$ cat config.mk
export PLATFORM = asap7
export DESIGN_NAME = counter_seq_driver
export DESIGN_NICKNAME = d
export VERILOG_FILES = /design/src/rtl/counter_seq_pkg.sv /design/src/rtl/counter_seq_pace.sv /design/src/rtl/counter_seq_driver.sv
export SDC_FILE = /design/constraint.sdc
export NUM_CORES = 1
export LEC_CHECK = 0
export ABC_AREA = 1
export BUFFER_PORTS_ARGS = -buffer_cell BUFx4_ASAP7_75t_R
export CORE_UTILIZATION = 52
export CORNER = BC
export DETAILED_ROUTE_END_ITERATION = 10
export PLACE_DENSITY_LB_ADDON = 0.08
export SETUP_SLACK_MARGIN = 15.0
export SYNTH_ARGS = -nofsm -noshare
export SYNTH_HDL_FRONTEND = slang
export SYNTH_SLANG_ARGS = --single-unit
$ cat constraint.sdc
# times in ps, capacitances in fF
create_clock -name clk -period 212 [get_ports clk]
set_clock_uncertainty 15 [all_clocks]
set_input_delay 31.8 -clock clk [delete_from_list [all_inputs] [get_ports clk]]
set_output_delay 31.8 -clock clk [all_outputs]
set_load 0.5 [all_outputs]
$ cat src/rtl/counter_seq_pkg.sv
// Shared types and constants for the counter sequence driver.
package counter_seq_pkg;

  localparam int DEFAULT_WIDTH = 8;

  typedef enum logic [2:0] {
    IDLE,
    LOAD,
    VERIFY,
    RUN,
    FINISH
  } state_e;

endpackage

$ cat src/rtl/counter_seq_pace.sv
// Step pacing down-counter: reloads to STEP_DIV-1 and raises tick when it reaches zero.
module counter_seq_pace #(
  parameter int STEP_DIV = 1
) (
  input  logic clk,
  input  logic reset_n,
  input  logic reload,
  input  logic dec,
  output logic tick
);

  localparam int PW = (STEP_DIV > 1) ? $clog2(STEP_DIV) : 1;
  localparam logic [PW-1:0] RELOAD_VAL = PW'(STEP_DIV - 1);

  logic [PW-1:0] pace_q;
  logic [PW-1:0] pace_d;

  always_comb begin
    pace_d = pace_q;
    if (reload) begin
      pace_d = RELOAD_VAL;
    end else if (dec && (pace_q != '0)) begin
      pace_d = pace_q - 1'b1;
    end
  end

  always_ff @(posedge clk or negedge reset_n) begin
    if (!reset_n) begin
      pace_q <= '0;
    end else begin
      pace_q <= pace_d;
    end
  end

  assign tick = (pace_q == '0);

endmodule

$ cat src/rtl/counter_seq_driver.sv
// Sequencer that loads the up/down counter, steps it to end_val and checks its readback.
// Readback comparison is enabled by defining COUNTER_SEQ_READBACK_CHECK_EN.
module counter_seq_driver
  import counter_seq_pkg::*;
#(
  parameter int WIDTH    = DEFAULT_WIDTH,
  parameter int STEP_DIV = 1
) (
  input  logic             clk,
  input  logic             reset_n,
  input  logic             start,
  input  logic [WIDTH-1:0] start_val,
  input  logic [WIDTH-1:0] end_val,
  input  logic [WIDTH-1:0] y_in,
  output logic             cnt_en,
  output logic             cnt_load,
  output logic             cnt_up,
  output logic             cnt_oe,
  output logic [WIDTH-1:0] cnt_d,
  output logic             busy,
  output logic             done,
  output logic             err
);

  state_e           state_q, state_d;
  logic [WIDTH-1:0] start_q, start_d;
  logic [WIDTH-1:0] end_q, end_d;
  logic [WIDTH-1:0] shadow_q, shadow_d;
  logic             up_q, up_d;
  logic             err_q, err_d;
  logic             cnt_load_q, cnt_load_d;
  logic             cnt_up_q, cnt_up_d;
  logic             cnt_oe_q, cnt_oe_d;
  logic [WIDTH-1:0] cnt_d_q, cnt_d_d;
  logic             busy_q, busy_d;
  logic             done_q, done_d;
  logic             step_c;
  logic             pace_reload;
  logic             pace_tick;
  logic             mismatch;

`ifdef COUNTER_SEQ_READBACK_CHECK_EN
  assign mismatch = (y_in != shadow_q);
`else
  logic unused_y_in;
  assign unused_y_in = ^y_in;
  assign mismatch    = 1'b0;
`endif

  counter_seq_pace #(
    .STEP_DIV(STEP_DIV)
  ) u_pace (
    .clk    (clk),
    .reset_n(reset_n),
    .reload (pace_reload),
    .dec    (state_q == RUN),
    .tick   (pace_tick)
  );

  always_comb begin
    state_d     = state_q;
    start_d     = start_q;
    end_d       = end_q;
    up_d        = up_q;
    shadow_d    = shadow_q;
    err_d       = err_q;
    step_c      = 1'b0;
    pace_reload = 1'b0;
    case (state_q)
      IDLE: begin
        if (start) begin
          start_d = start_val;
          end_d   = end_val;
          up_d    = (end_val >= start_val);
          err_d   = 1'b0;
          state_d = LOAD;
        end
      end
      LOAD: begin
        shadow_d = start_q;
        state_d  = VERIFY;
      end
      VERIFY: begin
        if (mismatch) begin
          err_d   = 1'b1;
          state_d = FINISH;
        end else if (shadow_q == end_q) begin
          state_d = FINISH;
        end else begin
          pace_reload = 1'b1;
          state_d     = RUN;
        end
      end
      RUN: begin
        if (mismatch) begin
          err_d   = 1'b1;
          state_d = FINISH;
        end else if (shadow_q == end_q) begin
          state_d = FINISH;
        end else if (pace_tick) begin
          // The counter moves on this edge, so the shadow moves with it.
          step_c      = 1'b1;
          shadow_d    = up_q ? (shadow_q + WIDTH'(1)) : (shadow_q - WIDTH'(1));
          pace_reload = 1'b1;
        end
      end
      FINISH:  state_d = IDLE;
      default: state_d = IDLE;
    endcase

    // Registered pin outputs are decoded from the state being entered.
    cnt_load_d = (state_d == LOAD);
    cnt_d_d    = (state_d == LOAD) ? start_d : '0;
    cnt_oe_d   = (state_d == VERIFY) || (state_d == RUN);
    cnt_up_d   = (state_d == RUN) && up_d;
    busy_d     = (state_d == LOAD) || (state_d == VERIFY) || (state_d == RUN);
    done_d     = (state_d == FINISH);
  end

  always_ff @(posedge clk or negedge reset_n) begin
    if (!reset_n) begin
      state_q    <= IDLE;
      start_q    <= '0;
      end_q      <= '0;
      up_q       <= 1'b0;
      shadow_q   <= '0;
      err_q      <= 1'b0;
      cnt_load_q <= 1'b0;
      cnt_up_q   <= 1'b0;
      cnt_oe_q   <= 1'b0;
      cnt_d_q    <= '0;
      busy_q     <= 1'b0;
      done_q     <= 1'b0;
    end else begin
      state_q    <= state_d;
      start_q    <= start_d;
      end_q      <= end_d;
      up_q       <= up_d;
      shadow_q   <= shadow_d;
      err_q      <= err_d;
      cnt_load_q <= cnt_load_d;
      cnt_up_q   <= cnt_up_d;
      cnt_oe_q   <= cnt_oe_d;
      cnt_d_q    <= cnt_d_d;
      busy_q     <= busy_d;
      done_q     <= done_d;
    end
  end

  assign cnt_en   = step_c;
  assign cnt_load = cnt_load_q;
  assign cnt_up   = cnt_up_q;
  assign cnt_oe   = cnt_oe_q;
  assign cnt_d    = cnt_d_q;
  assign busy     = busy_q;
  assign done     = done_q;
  assign err      = err_q;

endmodule

Yosys cells after proc, flatten, opt, wreduce, memory -nomap -nowiden
Index checks and enable logic that the tools add are counted.
Cells by class
  order comparisons: 1
  add/subtract/negate cells: 3
  reductions and logical operators: 10
  equality and inequality tests: 10
  multiplexer cells: 20
Operator list (count)
  $mux W8: 6
  $pmux W8 S2: 1
  $eq A3 B2 Y1 const B: 4
  $pmux W3 S4: 1
  $mux W3: 3
  $add A8 B1 Y8 const B: 1
  $eq A8 B8 Y1: 1
  $ge A8 B8 Y1: 1
  $mux W1: 8
  $sub A8 B1 Y8 const B: 1
  $eq A3 B1 Y1 const B: 2
  $ne A2 B2 Y1 const B: 2
  $reduce_bool A2 Y1: 2
  $eq A3 B3 Y1 const B: 1
  $logic_not A3 Y1: 1
  $logic_or A1 B1 Y1: 3
  $reduce_and A3 Y1: 1
  $logic_and A1 B1 Y1: 2
  $pmux W1 S2: 1
  $reduce_and A2 Y1: 1
  $sub A1 B1 Y1 const B: 1
Word-level totals
  bits of input ports: 27
  output and inout bits: 15
  word-level logic and storage cells: 56
  register bits after elaboration: 42

Logic depth before layout (Yosys ltp)
Gate-level depths: netlist of run 1.
  depth in word-level cells: 6
  gate-level depth with buffers: 9
  gate-level depth less buffers: 8

Modules after synthesis
A second synthesis of run 1 with hierarchy kept.
Second synthesis, totals
  cell total of the unflattened synthesis: 258
  area, all modules: 35.254 um^2
Modules (own cells, without submodules)
  counter_seq_driver: cells each 255, instances 1, sequential area each 14.784 um^2, area each 34.540 um^2
  counter_seq_pace: cells each 3, instances 1, sequential area each 0.379 um^2, area each 0.714 um^2

Worst setup path after synthesis of run 1
OpenSTA, ideal clock, no wires.
  path type: register to register
  start point: register shadow_q[0]
  end point: register shadow_q[7]
  path slack: 3.5 ps
  cell stages (with the launch flop): 9
  path buffers: 1
  arrival time: 178.4 ps
  clock period less this slack: 208.5 ps
  library setup time: 15.1 ps
  data required time: 181.9 ps
  cells stage by stage: DFFASRHQNx1 XOR2x2 NOR2x1 NAND2x1 OAI21x1 NAND2x2 BUFx6f OAI21x1 OAI21x1
Between the ends
  word-level cells in the longest chain between the ends: 5
  elaborated cells on any way between the ends: 9
  classes of those cells: add/sub (2); eq/ne (2); mux (4); reduce/logical (1)
Ends and longest elaborated chain
  from (decl): line counter_seq_driver.sv:28  | logic [WIDTH-1:0] shadow_q, shadow_d;
  from (signal assigned): line counter_seq_driver.sv:139  | shadow_q <= shadow_d;
  $sub A8 B1 Y8 or $add A8 B1 Y8 (tied branches): line counter_seq_driver.sv:103  | shadow_d = up_q ? (shadow_q + WIDTH'(1)) : (shadow_q - WIDTH'(1));
  $mux W8: line counter_seq_driver.sv:103
  $mux W8: line counter_seq_driver.sv:100  | end else if (pace_tick) begin
  $mux W8: line counter_seq_driver.sv:98  | end else if (shadow_q == end_q) begin
  $pmux W8 S2: line counter_seq_driver.sv:69  | case (state_q)
Parallel ways exist; a longest one is shown, timed or not. The select of a mux whose other input is x is not followed.
A chain may end at the register's enable or synchronous reset.

Worst setup path after layout of run 1
  start point: register shadow_q[1]
  end point: output cnt_en
Between the ends
  word-level cells in the longest chain between the ends: 3
Ends and longest elaborated chain
  $eq A8 B8 Y1: line counter_seq_driver.sv:98
  $mux W1: line counter_seq_driver.sv:98
  $mux W1: line counter_seq_driver.sv:69
  to (decl): line counter_seq_driver.sv:15  | output logic cnt_en,
Every way passes these cells.

==> results.sh, run 1 <==
export IMPL_status="complete, but fails checks"
export IMPL_violations="setup timing"
export IMPL_worstSetupStartpointType="register"
export IMPL_die_height_um=10.2
export IMPL_yosysTopAreaCellShare_pct=42.9
export IMPL_dp_cells=395
export IMPL_hp_class="input pin to register"
export IMPL_rr_worst_depth=8
export IMPL_p_switching_mw=0.789
export IMPL_synthArstFlopShare_pct=100
export IMPL_wl_per_cell_um=1.42
export IMPL_synthFlopType="DFFASRHQNx1"
export IMPL_period_needed_ps=224
export IMPL_gr_total_overflow=0
export IMPL_die_x_um=10.2
export IMPL_synth_area_leaders="DFFASRHQNx1, NOR2x1, AO21x1"
export IMPL_fin_nets=408
export IMPL_critPathCaptureType="output pin"
export IMPL_first_global_vias=2345
export IMPL_wl_um=625
export IMPL_drv_slew=0
export IMPL_synth_simple_area_share_pct=21.5
export IMPL_instances_no_fill=441
export IMPL_initial_utilization_pct=53.2
export IMPL_via_count=2459
export IMPL_drt_iter0_markers=8
export IMPL_vias_per_cell=5.58
export IMPL_cp_arrival_ps=178
export IMPL_antenna_cells=0
export IMPL_worstPathRequired_ps=165
export IMPL_max_slew_worst_pin_slew_ps=92.2
export IMPL_die_area_um2=105
export IMPL_timing_final_crit_share_pct=106
export IMPL_clockPowerShare_pct=7.8
export IMPL_drt_pass1_iter_count=3
export IMPL_ys_types=31
export IMPL_rsz0062_at_grt="yes"
export IMPL_htree_levels=2
export IMPL_numCtsBuffers=5
export IMPL_gp_congestion=0.544
export IMPL_synth_cells=256
export IMPL_combPwrFrac_pct=67.2
export IMPL_synth_compound_area_share_pct=15.6
export IMPL_path_cells="XOR2x2 -> NOR2x1 -> NAND2x1 -> OAI21x1 -> INVx1 -> BUFx4f"
export IMPL_crit_type="register to output pin"
export IMPL_cts_tree="done"
export IMPL_netSwitchingFraction_pct=41.3
export IMPL_timing_rr_start="shadow_q[1]"
export IMPL_drc=0
export IMPL_p_per_area_nw_per_um2=40900
export IMPL_synthAdderAreaFrac_pct=2.06
export IMPL_synth_top_area_cell="DFFASRHQNx1"
export IMPL_netlist_area_um2=35.4
export IMPL_syn_to_final_growth_pct=32.3
export IMPL_ant_nets=0
export IMPL_crit_slowest_cell="DFFASRHQNx1"
export IMPL_grt_max_degree=28
export IMPL_critPathMaxFanout=2
export IMPL_dp_hpwl_um=459
export IMPL_r2r_end="busy"
export IMPL_root_buffer="BUFx2"
export IMPL_yosys_warnings=1
export IMPL_hold_violations=0
export IMPL_p_seq_share_pct=25.1
export IMPL_row_count=30
export IMPL_intPower_mw=1.12
export IMPL_synth_xor_area_share_pct=10.1
export IMPL_finalSetupViolCount=1
export IMPL_io_pins=42
export IMPL_placement_setup_worst_slack_ps=11.1
export IMPL_ys_seq_area_share_pct=42.9
export IMPL_leakage_nw=25.9
export IMPL_relSlewSlack_pct=71.2
export IMPL_yosysMostFrequentCell="INVx1"
export IMPL_core_um2=66.5
export IMPL_io_buffers=32
export IMPL_ys_ff_latch=40
export IMPL_endpoint="cnt_en"
export IMPL_r2r_slack_ps=0.8
export IMPL_hold_ws_ps=2.49
export IMPL_max_freq_ghz=4.46
export IMPL_num_fill_cells=364
export IMPL_layout_drive_gt1_share_pct=37.3
export IMPL_clk_latency_ps=41
export IMPL_ir_drop_mv=9.63
export IMPL_setup_slack_ps=-12.3
export IMPL_timing_max_cap_violations=0
export IMPL_path_clk_slew_ps=31
export IMPL_synth_comb_area_leader="simple AND/OR/NAND/NOR gates"
export IMPL_grtUsageTotal_pct=8.21
export IMPL_synth_avg_cell_area_um2=0.138
export IMPL_grt_pass1_wl_um=1070
export IMPL_cts_sinks=40
export IMPL_cp_startpoint="shadow_q[1]"
export IMPL_cts_path_max_buffers=2
export IMPL_cpPeakStageDelay_ps=53
export IMPL_synth_common_cells="INVx1, DFFASRHQNx1, NOR2x1, AO21x1, NAND2x1"
==> how the worst min path moves through the flow <==
| stage | startpoint | endpoint | slack (ps) | depth (start not counted) |
|---|---|---|---|---|
| floorplan | reset_n | busy | -0.1 | 0 |
| global placement | u_pace.pace_q | u_pace.pace_q | 31 | 2 |
| detailed placement | u_pace.pace_q | u_pace.pace_q | 32 | 2 |
| CTS | start_val[1] | cnt_d[1] | 2 | 3 |
| global route | start_val[0] | cnt_d[0] | 1 | 3 |
| finish | start_val[0] | cnt_d[0] | 2 | 3 |
==> sequential cells by signal, summed over array words and instances (netlist names) <==
signal / cells
busy: 1
cnt_d: 8
cnt_load: 1
cnt_oe: 1
cnt_up: 1
done: 1
end_q: 8
shadow_q: 8
start_q: 8
state_q: 1
u_pace.pace_q: 1
up_q: 1
==> routing by layer <==
layer  global-route usage, %  wire length, µm  share of wire [%]  up-vias
M7                         0                0                  0        -
M6                         0                0                  0        0
M5                      2.67               23                3.7        0
M4                      2.00               38                6.1       25
M3                      15.9              310                 50       99
M2                      19.5              252                 40     1351
M1                         -                -                  -      984
==> stage by stage <==
stage	utilization, %	area (µm²)	power, mW	TNS, ps
2_1_floorplan	-	37.1	1.51	0
3_3_place_gp	64.4	42.8	1.66	0
3_5_place_dp	64.4	42.8	1.67	0
4_1_cts	69.9	46.5	1.91	-12.6
5_1_grt	70.4	46.8	1.99	-37.9
6_report	70.4	46.8	1.91	-12.3
==> layout make-up <==
cell class,instances,area (µm²),area share (%)
Tap cell,60,1.75,3.74
Tie cell,41,1.79,3.83
Timing Repair Buffer,83,7.63,16.3
Clock inverter,3,0.262,0.561
Multi-Input combinational cell,163,17.7,37.8
Inverter,46,2.14,4.58
Sequential cell,40,15.2,32.4
Clock buffer,5,0.365,0.779
==> critical path: cells and delay by family (launching register included) <==
kind / cells / cell delay [ps]
DFF: 1 / 53
xor gates and xnor gates: 1 / 29
buffers and inverters: 2 / 22
AOI/OAI and AO/OA: 1 / 11
and+or+nand+nor: 2 / 21
==> power by group through the flow <==
stage	Clock [mW]	Combinational, mW	Sequential (mW)
6_report	0.148	1.28	0.480
2_1_floorplan	0	1.00	0.508
3_3_place_gp	0	1.17	0.494
5_1_grt	0.156	1.35	0.486
4_1_cts	0.151	1.28	0.479
3_5_place_dp	0	1.18	0.495
==> cells by family after synthesis <==
| family | Yosys count |
|---|---|
| simple gates | 81 |
| compound gates | 54 |
| buf+inv | 52 |
| flops | 40 |
| xor+xnor | 22 |
| fa+ha+maj | 5 |
| other cells | 2 |
==> layout by cell type, fill, tap and decap left out <==
cell and n:
AND2x2 11, AND2x4 1, AND3x1 6, AND3x4 1
AO21x1 25, AOI21x1 10, AOI22x1 1, BUFx2 25
BUFx3 28, BUFx4 31, BUFx4f 1, BUFx6f 3
DFFASRHQNx1 40, FAx1 1, INVx1 42, INVx2 1
INVx3 2, INVx4 3, INVx5 1, MAJx2 4
NAND2x1 22, NAND2x2 2, NAND3x1 2, NOR2x1 30
NOR2x2 1, NOR3x1 2, OA21x2 5, OAI21x1 13
OR2x2 3, OR3x2 1, TIEHIx1 40, TIELOx1 1
XNOR2x2 9, XOR2x1 4, XOR2x2 9
==> timing repair <==
| action | 4_1_cts | 5_1_grt |
|---|---|---|
| setup buffers | 14 | 3 |
| cloned | 1 | 0 |
| endpoints found under the hold margin | 56 | 0 |
| resized for setup | 7 | 1 |
| setup endpoints to repair | 9 | 22 |
| hold buffers | 20 | 0 |
| pin swaps | 10 | 5 |
Note: power is estimated with default switching activity, not from simulation.
==> run 2: changes to the inputs <==
- REMOVE_ABC_BUFFERS: unset -> 1
==> run 2 against run 1 <==
  * The run still ends with setup timing unresolved
  * Global-route usage is 0.22 points lower
  * Worst hold slack better by 2.9 ps
  * Combinational power grew 5%
  * Clock power grew 5%
  * Cell count is 0.45% higher
  * Critical endpoint unchanged
  * Sequential power barely moved
  * Sequential share of layout area fell by 0.24 points
  * Critical path depth is the same
  * Utilization grew 0.53 points
  * Wire length increased by 0.48%
  * Fmax grew 1.5%
  * Final area up 0.75%
==> results.sh, run 2 (same netlist as run 1, synthesis figures left out) <==
export IMPL_core_um2=66.5
export IMPL_syn_to_final_growth_pct=33.3
export IMPL_cts_path_max_buffers=2
export IMPL_initial_utilization_pct=53.2
export IMPL_via_count=2458
export IMPL_wl_per_cell_um=1.42
export IMPL_dp_hpwl_um=452
export IMPL_period_needed_ps=221
export IMPL_hp_class="input pin to register"
export IMPL_worstSetupStartpointType="register"
export IMPL_io_pins=42
export IMPL_final_common_cell="INVx1"
export IMPL_path_clk_slew_ps=27
export IMPL_placement_setup_worst_slack_ps=3.82
export IMPL_htree_levels=2
export IMPL_leakage_nw=26.5
export IMPL_wl_um=628
export IMPL_grt_pass1_wl_um=1030
export IMPL_drv_slew=0
export IMPL_cp_arrival_ps=174
export IMPL_clockPowerShare_pct=7.9
export IMPL_vias_per_cell=5.55
export IMPL_root_buffer="BUFx2"
export IMPL_critPathCaptureType="output pin"
export IMPL_cts_sinks=40
export IMPL_grtUsageTotal_pct=7.98
export IMPL_grt_max_degree=38
export IMPL_finalSetupViolCount=1
export IMPL_violations="setup timing"
export IMPL_netSwitchingFraction_pct=40.2
export IMPL_p_per_area_nw_per_um2=41800
export IMPL_combPwrFrac_pct=67.7
export IMPL_layout_common_cells="INVx1, DFFASRHQNx1, TIEHIx1, BUFx4"
export IMPL_intPower_mw=1.18
export IMPL_first_global_vias=2371
export IMPL_relSlewSlack_pct=76.8
export IMPL_rsz0062_at_grt="yes"
export IMPL_row_count=30
export IMPL_die_x_um=10.2
export IMPL_setup_tns_ps=-9.10
export IMPL_p_switching_mw=0.791
export IMPL_antenna_cells=0
export IMPL_critPathMaxFanout=2
export IMPL_crit_type="register to output pin"
export IMPL_status="complete, but fails checks"
export IMPL_gr_total_overflow=0
export IMPL_fin_nets=410
export IMPL_drt_iter0_markers=29
export IMPL_p_seq_share_pct=24.4
export IMPL_hold_violations=0
export IMPL_drt_pass1_iter_count=4
export IMPL_ir_drop_mv=10.9
export IMPL_hold_depth=3
export IMPL_gp_congestion=0.530
export IMPL_drc=0
export IMPL_max_freq_ghz=4.52
export IMPL_clk_latency_ps=39
export IMPL_ant_nets=0
export IMPL_die_area_um2=105
export IMPL_numCtsBuffers=5
export IMPL_rr_worst_depth=8
export IMPL_cts_tree="done"
export IMPL_io_buffers=32
export IMPL_timing_final_crit_share_pct=104
export IMPL_die_height_um=10.2
export IMPL_p_total_mw=1.97
export IMPL_num_fill_cells=384
export IMPL_worstPathRequired_ps=165
export IMPL_layout_drive_gt1_share_pct=37.6
export IMPL_timing_max_cap_violations=0
export IMPL_setup_slack_ps=-9.10
export IMPL_max_slew_worst_pin_slew_ps=74.1
run 2: per-layer routing:
layer	vias up	wire, µm	GRT usage (%)
M1	986	-	-
M2	1326	241	18.1
M3	120	310	16.4
M4	26	54	2.16
M5	0	21	2.25
M6	0	0	0
M7	-	0	0
run 2: final timing paths:
path,start,to,slack (ps)
worst max-delay path,shadow_q[5],cnt_en,-9
worst min-delay path,start_val[1],cnt_d[1],5
worst max register to register,shadow_q[6],busy,4
worst min register to register,u_pace.pace_q,u_pace.pace_q,32
max in group asynchronous,reset_n,shadow_q[5],132
min in group asynchronous,reset_n,start_q[5],8
run 2: metrics by stage:
| step | cells | hold WS, ps | instance area [µm²] | utilization, % |
|---|---|---|---|---|
| 2_1_floorplan | 289 | -0.103 | 36.5 | - |
| 3_3_place_gp | 395 | 31.5 | 42.8 | 64.3 |
| 3_5_place_dp | 395 | 31.9 | 42.8 | 64.3 |
| 4_1_cts | 438 | 4.48 | 46.5 | 70.0 |
| 5_1_grt | 443 | 2.95 | 47.1 | 70.9 |
| 6_report | 443 | 5.41 | 47.1 | 70.9 |
run 2: worst max-delay path, stage by stage (launching register included):
cell and delay, ps:
DFFASRHQNx1 55, XOR2x1 22, NOR2x1 10, NAND2x1 12, OAI21x1 13, INVx1 8
BUFx4f 13
run 2: timing repair:
item / 4_1_cts / 5_1_grt
cloned: 1 / 0
setup buffers: 15 / 5
pin swaps: 9 / 11
gates resized for setup: 8 / 4
endpoints found under the hold margin: 56 / 0
setup endpoints to repair: 14 / 21
hold buffers: 19 / 0
run 2: final cells by class:
| cell class | count | area (µm²) | area share [%] |
|---|---|---|---|
| multi-input cells | 163 | 17.7 | 37.6 |
| well taps | 60 | 1.75 | 3.71 |
| inverters | 46 | 2.13 | 4.52 |
| flip-flops and latches | 40 | 15.2 | 32.2 |
| repair buffers | 85 | 7.87 | 16.7 |
| tie cells | 41 | 1.79 | 3.81 |
| clock buffers | 8 | 0.685 | 1.45 |
run 2: power groups by stage:
| stage | Sequential (mW) | Combinational, mW | Clock [mW] |
|---|---|---|---|
| 6_report | 0.480 | 1.34 | 0.155 |
| 5_1_grt | 0.486 | 1.38 | 0.165 |
| 4_1_cts | 0.480 | 1.30 | 0.157 |
| 3_5_place_dp | 0.497 | 1.17 | 0 |
| 3_3_place_gp | 0.496 | 1.16 | 0 |
| 2_1_floorplan | 0.522 | 0.970 | 0 |
==> run 3: changes to the inputs <==
- BUFFER_PORTS_ARGS: -buffer_cell BUFx4_ASAP7_75t_R -> unset
- CORE_UTILIZATION: 52 -> 55
- DONT_BUFFER_PORTS: unset -> 1
==> run 3 against run 2 <==
  * The run still ends with setup timing unresolved
  * Critical path depth stayed put
  * First-iteration DRC count is 41% lower
  * Sequential share of layout area is 0.49 points lower
  * Via count is 2.5% higher
  * Utilization is 6.1 points higher
  * Sequential cell count stayed put
  * Final area is 1.5% higher
  * Worst hold slack better by 2.9 ps
  * Worst setup slack better by 2.2 ps
==> results.sh, run 3 (same netlist as run 1, synthesis figures left out) <==
export IMPL_status="complete, but fails checks"
export IMPL_violations="setup timing"
export IMPL_die_x_um=10.0
export IMPL_relSlewSlack_pct=59.3
export IMPL_cp_top_family="flip-flops"
export IMPL_first_global_vias=2493
export IMPL_layout_common_cells="BUFx2, BUFx3, INVx1, DFFASRHQNx1, TIEHIx1"
export IMPL_row_count=29
export IMPL_critPathMaxFanout=2
export IMPL_drt_pass1_iter_count=3
export IMPL_wl_per_cell_um=1.46
export IMPL_path_clk_slew_ps=27
export IMPL_cpPeakStageDelay_ps=53
export IMPL_die_height_um=10.0
export IMPL_placement_setup_worst_slack_ps=8.18
export IMPL_core_um2=62.2
export IMPL_ant_nets=0
export IMPL_leakage_nw=27.0
export IMPL_wl_m4_um=57
export IMPL_root_buffer="BUFx2"
export IMPL_hp_class="input pin to asynchronous set/reset pin"
export IMPL_via_count=2520
export IMPL_grtUsageTotal_pct=8.65
export IMPL_dpl_instance_area_um2=39.5
export IMPL_critPathCaptureType="output pin"
export IMPL_cp_arrival_ps=172
export IMPL_numCtsBuffers=5
export IMPL_fin_area_um2=47.9
export IMPL_path_cells="XOR2x1 -> NOR2x1 -> NAND2x1 -> OAI21x1 -> BUFx3 -> INVx2"
export IMPL_fin_nets=426
export IMPL_drc=0
export IMPL_hold_ws_ps=8.32
export IMPL_ir_drop_mv=10.5
export IMPL_timing_max_cap_violations=0
export IMPL_finalSetupViolCount=1
export IMPL_timing_final_crit_share_pct=103
export IMPL_dp_hpwl_um=441
export IMPL_period_needed_ps=219
export IMPL_worstPathRequired_ps=165
export IMPL_p_per_area_nw_per_um2=42000
export IMPL_gr_total_overflow=0
export IMPL_setup_slack_ps=-6.87
export IMPL_max_freq_ghz=4.57
export IMPL_final_common_cell="BUFx2"
export IMPL_initial_utilization_pct=56.9
export IMPL_cts_path_max_buffers=2
export IMPL_die_area_um2=100
export IMPL_gp_congestion=0.538
export IMPL_rsz0062_at_grt="yes"
export IMPL_io_pins=42
export IMPL_io_buffers=0
export IMPL_drt_iter0_markers=17
export IMPL_clk_latency_ps=39
export IMPL_syn_to_final_growth_pct=35.3
export IMPL_path_buf_inv=2
export IMPL_crit_type="register to output pin"
export IMPL_cts_sinks=40
export IMPL_grt_pass1_wl_um=1090
export IMPL_layout_drive_gt1_share_pct=40.9
export IMPL_antenna_cells=0
export IMPL_max_slew_worst_pin_slew_ps=130
export IMPL_htree_levels=2
export IMPL_route_m3_wl_um=342
export IMPL_hold_violations=0
export IMPL_worstSetupStartpointType="register"
export IMPL_cts_tree="done"
export IMPL_drv_slew=0
export IMPL_vias_per_cell=5.51
export IMPL_crit_slowest_cell="DFFASRHQNx1"
export IMPL_wl_um=669
export IMPL_setup_tns_ps=-6.87
export IMPL_wl_m2_um=246
export IMPL_grt_max_degree=41
run 3: cell types whose count changed in the layout (fill, tap and decap cells not counted):
cell / previous run / this run
BUFx6f: 4 / 6
NAND2x1: 22 / 21
NOR2x2: 1 / 2
NAND2x2: 2 / 3
BUFx12: 0 / 1
BUFx2: 26 / 57
BUFx4: 31 / 0
INVx2: 1 / 2
INVx1: 42 / 41
BUFx8: 1 / 0
NOR2x1: 30 / 29
INVx3: 2 / 3
BUFx3: 30 / 43
run 3: final timing paths:
| check | start | endpoint | slack, ps | depth (start not counted) |
|---|---|---|---|---|
| worst max register to register | end_q[0] | shadow_q[6] | 2 | 10 |
| max in group asynchronous | reset_n | cnt_load | 144 | 2 |
| worst max-delay path | shadow_q[5] | cnt_en | -7 | 6 |
| worst min register to register | u_pace.pace_q | u_pace.pace_q | 31 | 2 |
| min in group clk | start_val[1] | cnt_d[1] | 10 | 4 |
| worst min-delay path | reset_n | shadow_q[6] | 8 | 2 |
run 3: area by class of cell:
type,instances,area [µm²]
Fill cell,331,14.3
Multi-Input combinational cell,163,17.8
Inverter,46,2.14
Timing Repair Buffer,101,8.47
Tie cell,41,1.79
Clock inverter,1,0.0729
Sequential cell,40,15.2
Clock buffer,7,0.671
Tap cell,58,1.69
run 3: per-layer routing:
metal,global-route usage [%],up-vias,share of wire [%]
M5,2.34,0,3.3
M4,2.53,24,8.5
M6,0,0,0
M2,18.6,1350,37
M3,18.6,126,51
M1,-,1020,-
M7,0,-,0
run 3: through the flow:
stage | utilization [%] | power, mW | instances
2_1_floorplan | - | 1.49 | 289
3_3_place_gp | 63.6 | 1.62 | 362
3_5_place_dp | 63.6 | 1.63 | 362
4_1_cts | 74.6 | 1.97 | 445
5_1_grt | 77.0 | 2.08 | 457
6_report | 77.0 | 2.01 | 457
run 3: timing repair:
action                                  in CTS  in global routing
gates resized for setup                      6                 14
pin swaps                                   13                 14
setup buffers                               25                 10
endpoints found under the setup margin      13                 25
cloned                                       1                  1
hold endpoints to repair                    64                 17
hold buffers                                49                  1
run 3: where the power goes:
part	internal, mW	switching (mW)
Combinational	0.731	0.637
Clock	0.0725	0.0944
Sequential	0.406	0.0706
